**src/rtl/store_narrow_buffer_pkg.sv**
```systemverilog
// Shared definitions for the store narrowing buffer: store op encodings,
// byte-enable patterns and the layout of one buffered store entry.
// Optional feature macro: STORE_MERGE_EN (see store_narrow_buffer.sv).
package store_narrow_buffer_pkg;

  // Store width encodings presented on in_op
  localparam logic [1:0] STORE_SW  = 2'b00;
  localparam logic [1:0] STORE_SH  = 2'b01;
  localparam logic [1:0] STORE_SB  = 2'b10;
  localparam logic [1:0] STORE_RSV = 2'b11;

  // Byte-enable patterns for word and halfword stores
  localparam logic [3:0] BE_WORD = 4'b1111;
  localparam logic [3:0] BE_LO   = 4'b0011;
  localparam logic [3:0] BE_HI   = 4'b1100;

  // One buffered store: word address (bits 31:2), lane-positioned data and enables
  typedef struct packed {
    logic [29:0] waddr;
    logic [31:0] data;
    logic [3:0]  be;
  } sb_entry_t;

endpackage

```
**src/rtl/store_narrow_buffer_lane_pack.sv**
```systemverilog
// store_lane_pack: combinational narrowing of LSB-justified register data
// into memory lane positions with byte enables, plus misalignment detection.
// A reserved op is reported as misaligned so the caller drops it.
module store_lane_pack
  import store_narrow_buffer_pkg::*;
(
  input  logic [1:0]  i_op,
  input  logic [1:0]  i_addr_lo,
  input  logic [31:0] i_wdata,
  output logic [31:0] o_data,
  output logic [3:0]  o_be,
  output logic        o_misalign
);

  // Place the store bytes into their lanes and flag illegal alignment
  always_comb begin
    o_data     = 32'h0;
    o_be       = 4'b0000;
    o_misalign = 1'b0;
    case (i_op)
      STORE_SW: begin
        o_data     = i_wdata;
        o_be       = BE_WORD;
        o_misalign = (i_addr_lo != 2'b00);
      end
      STORE_SH: begin
        o_misalign = i_addr_lo[0];
        if (i_addr_lo[1]) begin
          o_data = {i_wdata[15:0], 16'h0000};
          o_be   = BE_HI;
        end else begin
          o_data = {16'h0000, i_wdata[15:0]};
          o_be   = BE_LO;
        end
      end
      STORE_SB: begin
        o_data = {24'h000000, i_wdata[7:0]} << {i_addr_lo, 3'b000};
        o_be   = 4'b0001 << i_addr_lo;
      end
      default: begin
        o_misalign = 1'b1;
      end
    endcase
  end

endmodule

```
**src/rtl/store_narrow_buffer.sv**
```systemverilog
// store_narrow_buffer: narrows CPU stores to byte/half/word lanes and queues
// them in a DEPTH-entry FIFO that drains to data memory.
// Optional feature macro: STORE_MERGE_EN -- an aligned store hitting the same
// word as the (not-being-popped) tail entry is merged into it instead of
// allocating a new entry.
//
// Handshakes: both sides use valid/ready. A transfer happens on the rising
// edge where valid && ready are both high; valid must not depend on ready.
// in_ready and out_valid are derived from the occupancy count only, so a full
// buffer refuses input even in a cycle where the head is being popped.
module store_narrow_buffer
  import store_narrow_buffer_pkg::*;
#(
  parameter int DEPTH = 4,
  parameter int CNT_W = 3
) (
  input  logic             clk,
  input  logic             reset,
  input  logic             in_valid,
  output logic             in_ready,
  input  logic [1:0]       in_op,
  input  logic [31:0]      in_addr,
  input  logic [31:0]      in_wdata,
  output logic             out_valid,
  input  logic             out_ready,
  output logic [31:0]      out_addr,
  output logic [31:0]      out_data,
  output logic [3:0]       out_be,
  output logic             align_err,
  output logic [CNT_W-1:0] count
);

  localparam int PTR_W = CNT_W - 1;

  sb_entry_t        r_mem [DEPTH];
  logic [PTR_W-1:0] r_wr_ptr;
  logic [PTR_W-1:0] r_rd_ptr;
  logic [CNT_W-1:0] r_count;
  logic             r_align_err;

  logic [31:0]      w_pack_data;
  logic [3:0]       w_pack_be;
  logic             w_misalign;
  logic             w_accept;
  logic             w_pop;
  logic             w_enq;
  logic             w_alloc;
  sb_entry_t        w_head;

  store_lane_pack u_pack (
    .i_op       (in_op),
    .i_addr_lo  (in_addr[1:0]),
    .i_wdata    (in_wdata),
    .o_data     (w_pack_data),
    .o_be       (w_pack_be),
    .o_misalign (w_misalign)
  );

  assign in_ready  = (r_count != CNT_W'(DEPTH));
  assign out_valid = (r_count != '0);
  assign w_accept  = in_valid && in_ready;
  assign w_pop     = out_valid && out_ready;
  // Rejected stores still complete the handshake but never touch the FIFO
  assign w_enq     = w_accept && !w_misalign;

`ifdef STORE_MERGE_EN
  logic [PTR_W-1:0] w_tail_ptr;
  logic             w_merge;

  assign w_tail_ptr = r_wr_ptr - 1'b1;
  // With one entry the tail is the head, so it may not merge while leaving
  assign w_merge    = w_enq && (r_count != '0) &&
                      (r_mem[w_tail_ptr].waddr == in_addr[31:2]) &&
                      !(w_pop && (r_count == CNT_W'(1)));
  assign w_alloc    = w_enq && !w_merge;
`else
  assign w_alloc    = w_enq;
`endif

  // Entry storage: allocate at the write pointer or merge into the tail
  always_ff @(posedge clk) begin
    if (w_alloc) begin
      r_mem[r_wr_ptr].waddr <= in_addr[31:2];
      r_mem[r_wr_ptr].data  <= w_pack_data;
      r_mem[r_wr_ptr].be    <= w_pack_be;
    end
`ifdef STORE_MERGE_EN
    else if (w_merge) begin
      for (int i = 0; i < 4; i++) begin
        if (w_pack_be[i]) begin
          r_mem[w_tail_ptr].data[8*i +: 8] <= w_pack_data[8*i +: 8];
        end
      end
      r_mem[w_tail_ptr].be <= r_mem[w_tail_ptr].be | w_pack_be;
    end
`endif
  end

  // Pointers, occupancy and the one-cycle reject pulse
  always_ff @(posedge clk) begin
    if (reset) begin
      r_wr_ptr    <= '0;
      r_rd_ptr    <= '0;
      r_count     <= '0;
      r_align_err <= 1'b0;
    end else begin
      if (w_alloc) begin
        r_wr_ptr <= r_wr_ptr + 1'b1;
      end
      if (w_pop) begin
        r_rd_ptr <= r_rd_ptr + 1'b1;
      end
      case ({w_alloc, w_pop})
        2'b10:   r_count <= r_count + 1'b1;
        2'b01:   r_count <= r_count - 1'b1;
        default: r_count <= r_count;
      endcase
      r_align_err <= w_accept && w_misalign;
    end
  end

  // Outputs come straight from the head entry; stale content when empty
  assign w_head    = r_mem[r_rd_ptr];
  assign out_addr  = {w_head.waddr, 2'b00};
  assign out_data  = w_head.data;
  assign out_be    = w_head.be;
  assign align_err = r_align_err;
  assign count     = r_count;

endmodule

```
**config.mk**
```make
export PLATFORM = asap7
export DESIGN_NAME = store_narrow_buffer
export DESIGN_NICKNAME = d
export VERILOG_FILES = /design/src/rtl/store_narrow_buffer_pkg.sv /design/src/rtl/store_narrow_buffer_lane_pack.sv /design/src/rtl/store_narrow_buffer.sv
export SDC_FILE = /design/constraint.sdc
export NUM_CORES = 1
export LEC_CHECK = 0
export BUFFER_PORTS_ARGS = -buffer_cell BUFx2_ASAP7_75t_R
export CORE_ASPECT_RATIO = 1.1
export CORE_MARGIN = 1.2
export CORE_UTILIZATION = 55
export CORNER = TC
export CTS_BUF_LIST = BUFx8_ASAP7_75t_R
export CTS_CLUSTER_SIZE = 14
export DETAILED_ROUTE_END_ITERATION = 12
export PLACE_DENSITY = 0.77
export SLEW_MARGIN = 30
export SYNTH_ARGS = -nofsm -noshare
export SYNTH_HDL_FRONTEND = slang
export SYNTH_SLANG_ARGS = --single-unit
```
**constraint.sdc**
```tcl
# times in ps, capacitances in fF
create_clock -name clk -period 390 [get_ports clk]
set_input_delay 97.5 -clock clk [delete_from_list [all_inputs] [get_ports clk]]
set_output_delay 97.5 -clock clk [all_outputs]
set_load 10 [all_outputs]
```
# Word level (Yosys, flattened, before mapping)
# Memories as Yosys holds them, arrays and structs flattened. A register that Yosys moved wholly into a read port is not among the register bits.
# Index checks and enable logic that the tools add are counted.
# totals
elab_cells	35
mem_count	1
inputBits	70
register_bits	8
ram_bits	264
output_inout_bits	74
# op_classes
reduce_logical	9
addsub	4
mux	10
n_eq_ne	5
n_shift	2
# memory_table
name	depth	width	read_ports	rd_ports_with_merged_regs	write_ports	line	rtl
r_mem	4	66	1	1	1	store_narrow_buffer.sv:35	sb_entry_t r_mem [DEPTH];
# op_table
cell	count
32-bit case mux with 3 select lines	1
32-bit 2-to-1 mux	1
8-bit by 5-bit left shift with 32-bit output	1
4-bit case mux with 3 select lines	1
3-bit case mux with 2 select lines	1
2-bit by 1-bit adder with 2-bit output, second input constant	2
2-bit by 1-bit == test with 1-bit output, second input constant	2
2-bit == test, second input constant	2
1-bit logical AND	4
2-bit 2-to-1 mux	2
4-bit 2-to-1 mux	1
2-bit nonzero test	2
1-bit by 2-bit left shift with 4-bit output, first input constant	1
3-bit by 1-bit adder with 3-bit output, second input constant	1
3-bit inequality test, second input constant	1
1-bit case mux with 3 select lines	1
3-bit nonzero test	1
3-bit by 1-bit subtractor with 3-bit output, second input constant	1
2-bit logical NOT	1
1-bit 2-to-1 mux	2
1-bit logical NOT	1

# Depth between registers and ports, before layout
# Gate-level depths: netlist of the first run.
# depth
ltp_word	6
depth_mapped	9
mapped_depth_nobuf	5

# Hierarchy
# A second synthesis of the first run with hierarchy kept.
# hier_totals
hier_cells	1530
hier_area_um2	200.446
# modules_own_cells
module	seq_area_each_um2	area_each_um2	cells_per_inst	instances
store_narrow_buffer	79.898	191.508	1450	1
store_lane_pack	0.000	8.938	80	1

# Least setup slack after synthesis of the first run
# No wires, ideal clock.
# synth_path
path_kind	input -> register
from	input port in_op[1]
to	memory r_mem[1][31] in the netlist's numbering
path_slack_ps	61.2
t_arrival_ps	310.6
path_buffers	4
required_time_ps	371.8
stages	9
setup_time_ps	18.2
cell_sequence	BUFx6f OR2x2 AO21x1 BUFx3 AO211x2 BUFx3 BUFx3 NAND2x1 OA21x2
# synth_via
elab_chain_len	6
word_cells_on_any_way	9
classes_between	2 x eq/ne; 4 x mux; 3 x reduce/logical
# synth_lines
item	line	rtl
start, declared	store_narrow_buffer.sv:21	input logic [1:0] in_op,
2-bit == test (tied with other cells)	store_narrow_buffer_lane_pack.sv:20	case (i_op)
1-bit case mux with 3 select lines	store_narrow_buffer_lane_pack.sv:20	
1-bit logical NOT	store_narrow_buffer.sv:64	assign w_enq = w_accept && !w_misalign;
1-bit logical AND	store_narrow_buffer.sv:64	
1-bit 2-to-1 mux	store_narrow_buffer.sv:82	if (w_alloc) begin
1-bit 2-to-1 mux (not written as such)	store_narrow_buffer.sv:84	r_mem[r_wr_ptr].data <= w_pack_data;
end, declared	store_narrow_buffer.sv:35	
# Several ways; a longest one is shown, not always the timed one.

==> impl_metrics.env, run 1 <==
export IMPL_cpPeakStageDelay_ps=81
export IMPL_vias=12800
export IMPL_ys_flop_type="DFFHQNx1"
export IMPL_p_total_mw=3.24
export IMPL_synth_top_area_cell="DFFHQNx1"
export IMPL_grt_max_degree=67
export IMPL_nets=1675
export IMPL_path_clk_slew_ps=15
export IMPL_crit_top_cell="BUFx6f"
export IMPL_core_area_sq_um=330
export IMPL_hpwl_um=2360
export IMPL_synthDistinctLibCells=28
export IMPL_irDropWorstVdd_v=0.00344
export IMPL_cp_cell_sequence="BUFx6f > BUFx10 > OA211x2 > AO21x1 > BUFx6f"
export IMPL_synth_most_common_cell="AO21x1"
export IMPL_worst_slew_pin_slew_ps=119
export IMPL_async_flop_share_pct=0
export IMPL_top_usage_layer="M2"
export IMPL_use_m4_pct=2.92
export IMPL_max_freq_ghz=2.40
export IMPL_drive_gt1_share_pct=33.5
export IMPL_worstReg2RegStart="count[0]"
export IMPL_clock_sinks=274
export IMPL_failed_checks="negative setup slack"
export IMPL_ant_nets=0
export IMPL_start_util_pct=56.2
export IMPL_die_w_um=19.9
export IMPL_firstDrtPassIters=4
export IMPL_setup_violations=66
export IMPL_cpMaxStageDelayCell="DFFHQNx3"
export IMPL_period_needed_ps=416
export IMPL_m2_usage_pct=24.7
export IMPL_outcome="finished with violations"
export IMPL_clk_latency_ps=78
export IMPL_dpl_cell_area_sq_um=196
export IMPL_rsz0062_at_grt="yes"
export IMPL_hp_start="reset"
export IMPL_cts_tree="done"
export IMPL_h_tree_depth=2
export IMPL_synth_area_per_cell_sq_um=0.125
export IMPL_globalRoutem3Util_pct=20.9
export IMPL_relSlewSlack_pct=62.7
export IMPL_maxCapViolCount=0
export IMPL_slew_viol_final=0
export IMPL_criticalPathCategory="flop to output port"
export IMPL_hold_class="input pin to flop"
export IMPL_timing_final_crit_share_pct=107
export IMPL_post_place_ws_ps=11.1
export IMPL_ys_top_cells_by_area="DFFHQNx1 (43%), AO21x1 (14%), NAND2x1 (8.5%), NOR2x1 (6.9%), OA21x2 (6.3%)"
export IMPL_setup_ws_ps=-26.0
export IMPL_end_kind="output port"
export IMPL_ys_seq_area_share_pct=43.2
export IMPL_wl_um=3760
export IMPL_fillers=1672
export IMPL_dieArea_sq_um=431
export IMPL_cts_max_path_buffers=3
export IMPL_rows=70
export IMPL_finalHoldViolCount=0
export IMPL_clockRootBuffer="BUFx8"
export IMPL_p_per_area_nw_per_um2=15200
export IMPL_crit_required_ps=293
export IMPL_cts_hold_buf=0
export IMPL_numPortBuffers=141
export IMPL_whs_ps=32.3
export IMPL_netlist_top_cells_count="AO21x1 (290), DFFHQNx1 (274), NAND2x1 (180)"
export IMPL_synth_area_sq_um=185
export IMPL_cp_arrival_ps=318
export IMPL_netlist_instances=1485
export IMPL_synthToLayoutAreaGrowth_pct=15.1
export IMPL_grt_pass1_vias=11800
export IMPL_power_leakage_nw=207
export IMPL_route_detailed_drc=0
export IMPL_grt_first_pass_wirelength_um=5870
export IMPL_startpoint_type="flop"
export IMPL_cp_buffers_inverters=3
export IMPL_path_max_fanout=26
export IMPL_cts_buffers=34
export IMPL_n_antenna_cell=0
export IMPL_critical_path_top_delay_family="buffers and inverters"
export IMPL_synth_top_area_share_pct=43.2
export IMPL_final_cell_area_sq_um=213
export IMPL_synth_seq_cells=274
export IMPL_drt_initial_drc_count=272
export IMPL_place_congestion=0.527
export IMPL_grt_overflow=0
export IMPL_die_y_um=21.6
export IMPL_synth_warning_count=1
export IMPL_finalClockSkew_ps=3.63
export IMPL_grt_usage_pct=10.4
export IMPL_viasPerCell=7.22
export IMPL_post_drt_wl_per_cell_um=2.12
export IMPL_pin_count=144
kinds of logic after synthesis:
group,Yosys count,synth area share [%]
other,1,0.0236
buffers and inverters,254,8.07
AO/OA/AOI/OAI,512,27.5
flip-flops,274,43.2
XOR/XNOR,4,0.347
AND/OR/NAND/NOR,440,20.9
worst reg2reg max path, stage by stage, from the launching register on:
cell      delay, ps
DFFHQNx1         80
NAND2x1          22
OAI21x1          41
AO211x2          47
BUFx10           34
AND2x2           64
AO21x1           16
cell type report:
type | count | area (sq um) | share of cell area (%)
clock inverter | 14 | 0.919 | 0.431
clock buffer | 46 | 8.05 | 3.78
tap | 140 | 4.08 | 1.92
inverter | 144 | 6.31 | 2.96
tie | 2 | 0.0875 | 0.0411
sequential | 274 | 79.9 | 37.5
multi-input combinational | 956 | 90.4 | 42.5
timing repair buffer | 193 | 23.2 | 10.9
worst paths after layout:
check                 endpoint  slack (ps)  depth (start not counted)
setup / recovery  out_data[11]         -26                          5
hold / removal        count[2]          32                          2
setup reg to reg  r_mem[0][40]          74                          6
hold reg to reg   r_mem[3][59]          65                          2
per-layer routing:
| metal | part of all wire (%) | wire (um) |
|---|---|---|
| M3 | 47 | 1760 |
| M7 | 0 | 0 |
| M4 | 12 | 444 |
| M5 | 2.6 | 97 |
| M6 | 0 | 0 |
| M2 | 39 | 1460 |
state kept, by name, indices dropped and copies added, names as in the netlist, named ones only:
register / cells
r_wr_ptr: 2
count: 3
r_rd_ptr: 2
align_err: 1
r_mem: 264
placed cells by master (no fill, tap or decap), drive strengths merged:
master,netlist,routed
AND2,90,90
INV,144,157
OAI21,5,5
NAND3,1,1
OR2,12,12
AOI211,4,4
TIELO,1,2
OR4,1,1
AND4,2,2
AO222,8,8
AO211,4,4
DFFHQN,274,274
OR3,3,3
AOI21,2,2
AO32,8,8
CKINVDC,0,1
AND5,1,1
AO21,290,290
OA211,67,67
OA21,114,114
XNOR2,4,4
NAND2,180,180
BUF,110,239
AND3,4,4
NOR2,146,146
AO22,10,10
report_power, final:
part	leakage (nW)	switching [mW]	internal, mW	total (mW)
Combinational	134	0.583	0.589	1.17
Clock	11.5	0.298	0.405	0.703
Sequential	61.7	0.158	1.21	1.36
Total	207	1.04	2.20	3.24
timing repair:
| action | CTS | global route |
|---|---|---|
| setup buffers | 4 | 2 |
| gates resized for setup | 220 | 6 |
| gates cloned | 3 | 2 |
| endpoints found under the setup margin | 66 | 66 |
| pin swaps | 2 | 4 |
through the flow:
stage	cells	utilization, %	setup TNS [ps]
detailed placement	1699	59.6	0
global route	1769	64.6	-2035
finish	1769	64.6	-1327
CTS	1766	64.4	-1374
floorplan	1486	-	0
global placement	1699	59.6	0
(Power assumes the default switching activity.)
==> run 2: changes to the inputs <==
Settings changed: CORE_UTILIZATION 55 to 40, PLACE_DENSITY 0.77 to unset.
==> run 2 against run 1 <==
Net effect:
- the flow still finishes with violations (negative setup slack)
- setup slack lost 9.7 ps
- clock power is 9.2% lower
- largest cell class unchanged
- die area up 33%
- critical path depth increased by 2
- clock skew rose by 1.2 ps
- fmax fell by 2.3%
==> impl_metrics.env, run 2 (synthesis gave the netlist of run 1 again) <==
export IMPL_grt_first_pass_wirelength_um=6100
export IMPL_outcome="finished with violations"
export IMPL_startpoint_type="flop"
export IMPL_clockRootBuffer="BUFx8"
export IMPL_setup_ws_ps=-35.7
export IMPL_regArea_sq_um=79.9
export IMPL_route_detailed_drc=0
export IMPL_cts_max_path_buffers=3
export IMPL_maxCapViolCount=0
export IMPL_rsz0062_at_grt="yes"
export IMPL_criticalPathCategory="flop to output port"
export IMPL_cts_buffers=35
export IMPL_cts_hold_buf=0
export IMPL_final_cell_area_sq_um=212
export IMPL_drive_gt1_share_pct=33.3
export IMPL_setup_violations=66
export IMPL_grt_overflow=0
export IMPL_failed_checks="negative setup slack"
export IMPL_end_kind="output port"
export IMPL_grt_usage_pct=8.31
export IMPL_cts_tree="done"
export IMPL_finalHoldViolCount=0
export IMPL_wl_um=4030
export IMPL_core_area_sq_um=459
export IMPL_dieArea_sq_um=572
export IMPL_vias=12500
export IMPL_multi_input_area_sq_um=90.3
export IMPL_dpl_cell_area_sq_um=197
export IMPL_start_util_pct=40.4
export IMPL_finalClockSkew_ps=4.88
export IMPL_p_per_area_nw_per_um2=14900
export IMPL_layout_commonest_cell="AO21x1"
export IMPL_viasPerCell=6.99
export IMPL_n_antenna_cell=0
export IMPL_post_drt_wl_per_cell_um=2.25
export IMPL_power_leakage_nw=204
export IMPL_ant_nets=0
export IMPL_top_register="r_mem"
export IMPL_irDropWorstVdd_v=0.00591
export IMPL_fillers=2326
export IMPL_clock_sinks=274
export IMPL_final_cell_mix="AO21x1 (290), DFFHQNx1 (272), NAND2x1 (179), INVx1 (156), NOR2x1 (145)"
export IMPL_grt_max_degree=67
export IMPL_worst_slew_pin_slew_ps=118
export IMPL_firstDrtPassIters=4
export IMPL_pin_count=144
export IMPL_drt_initial_drc_count=245
export IMPL_die_w_um=22.9
export IMPL_slew_viol_final=0
export IMPL_path_max_fanout=19
export IMPL_place_congestion=0.532
export IMPL_h_tree_depth=2
export IMPL_crit_required_ps=293
export IMPL_period_needed_ps=426
export IMPL_final_util_pct=46.1
export IMPL_clk_latency_ps=82
export IMPL_relSlewSlack_pct=63.1
export IMPL_nets=1678
export IMPL_max_freq_ghz=2.35
export IMPL_fin_cells=1792
export IMPL_synthToLayoutAreaGrowth_pct=14.3
export IMPL_path_clk_slew_ps=15
export IMPL_timing_final_crit_share_pct=109
export IMPL_die_y_um=25.0
export IMPL_largest_reg_flops=264
export IMPL_hpwl_um=2570
export IMPL_numPortBuffers=141
export IMPL_grt_pass1_vias=11400
export IMPL_setup_tns_ps=-1906
export IMPL_dpl_cell_count=1728
export IMPL_rows=83
export IMPL_cp_arrival_ps=328
export IMPL_hold_class="input pin to flop"
run 2: cell count changes in the layout (fill, tap and decap cells not counted), moves of 3 or more:
cell and change:
BUFx6f -14, BUFx10 -3, BUFx4f +4, BUFx3 +14, BUFx8 -9
run 2: area by class of cell:
class / count / area share (%)
inverter: 144 / 2.98
multi-input combinational: 956 / 42.7
clock buffer: 38 / 3.14
sequential: 274 / 37.8
clock inverter: 17 / 0.413
timing repair buffer: 195 / 10.7
tie: 2 / 0.0413
tap: 166 / 2.29
run 2: what timing repair did:
| action | in CTS | in global routing |
|---|---|---|
| resized for setup | 156 | 48 |
| pin swaps | 1 | 10 |
| gates cloned | 5 | 2 |
| setup buffers | 1 | 3 |
| endpoints found under the setup margin | 66 | 66 |
run 2: per-stage QoR:
step / hold WS [ps] / setup slack [ps] / total power, mW
6_report: 29.9 / -35.7 / 3.15
5_1_grt: 25.5 / -48.2 / 3.25
3_5_place_dp: 65.0 / 11.4 / 2.44
2_1_floorplan: 63.6 / 61.2 / 2.27
4_1_cts: 25.8 / -38.7 / 3.15
3_3_place_gp: 64.9 / 15.4 / 2.44
run 2: critical path: stages, from the launching register on:
cell and delay (ps):
DFFHQNx3 76, BUFx4f 28, BUFx3 20, BUFx12f 22, NAND2x1 9, OA211x2 35, AO21x1 26, BUFx6f 24
run 2: final timing paths:
path / start / end / slack (ps) / cells past startpoint
min: reset / count[2] / 30 / 2
max: flop / out_addr[6] / -36 / 7
min reg2reg: r_mem[3][62] / r_mem[3][62] / 65 / 2
max reg2reg: count[1] / r_mem[0][59] / 75 / 6
run 2: metal layers:
metal	up-vias	track usage (%)	wire [um]
M1	5114	-	-
M2	6766	19.6	1730
M3	533	16.4	1870
M4	109	2.55	302
M5	2	1.91	121
M6	0	0	0
M7	-	0	0
run 2: report_power, final:
part           switching, mW  internal (mW)  total [mW]
clock                  0.299          0.339       0.638
combinational          0.580          0.574        1.15
sequential             0.152           1.21        1.36
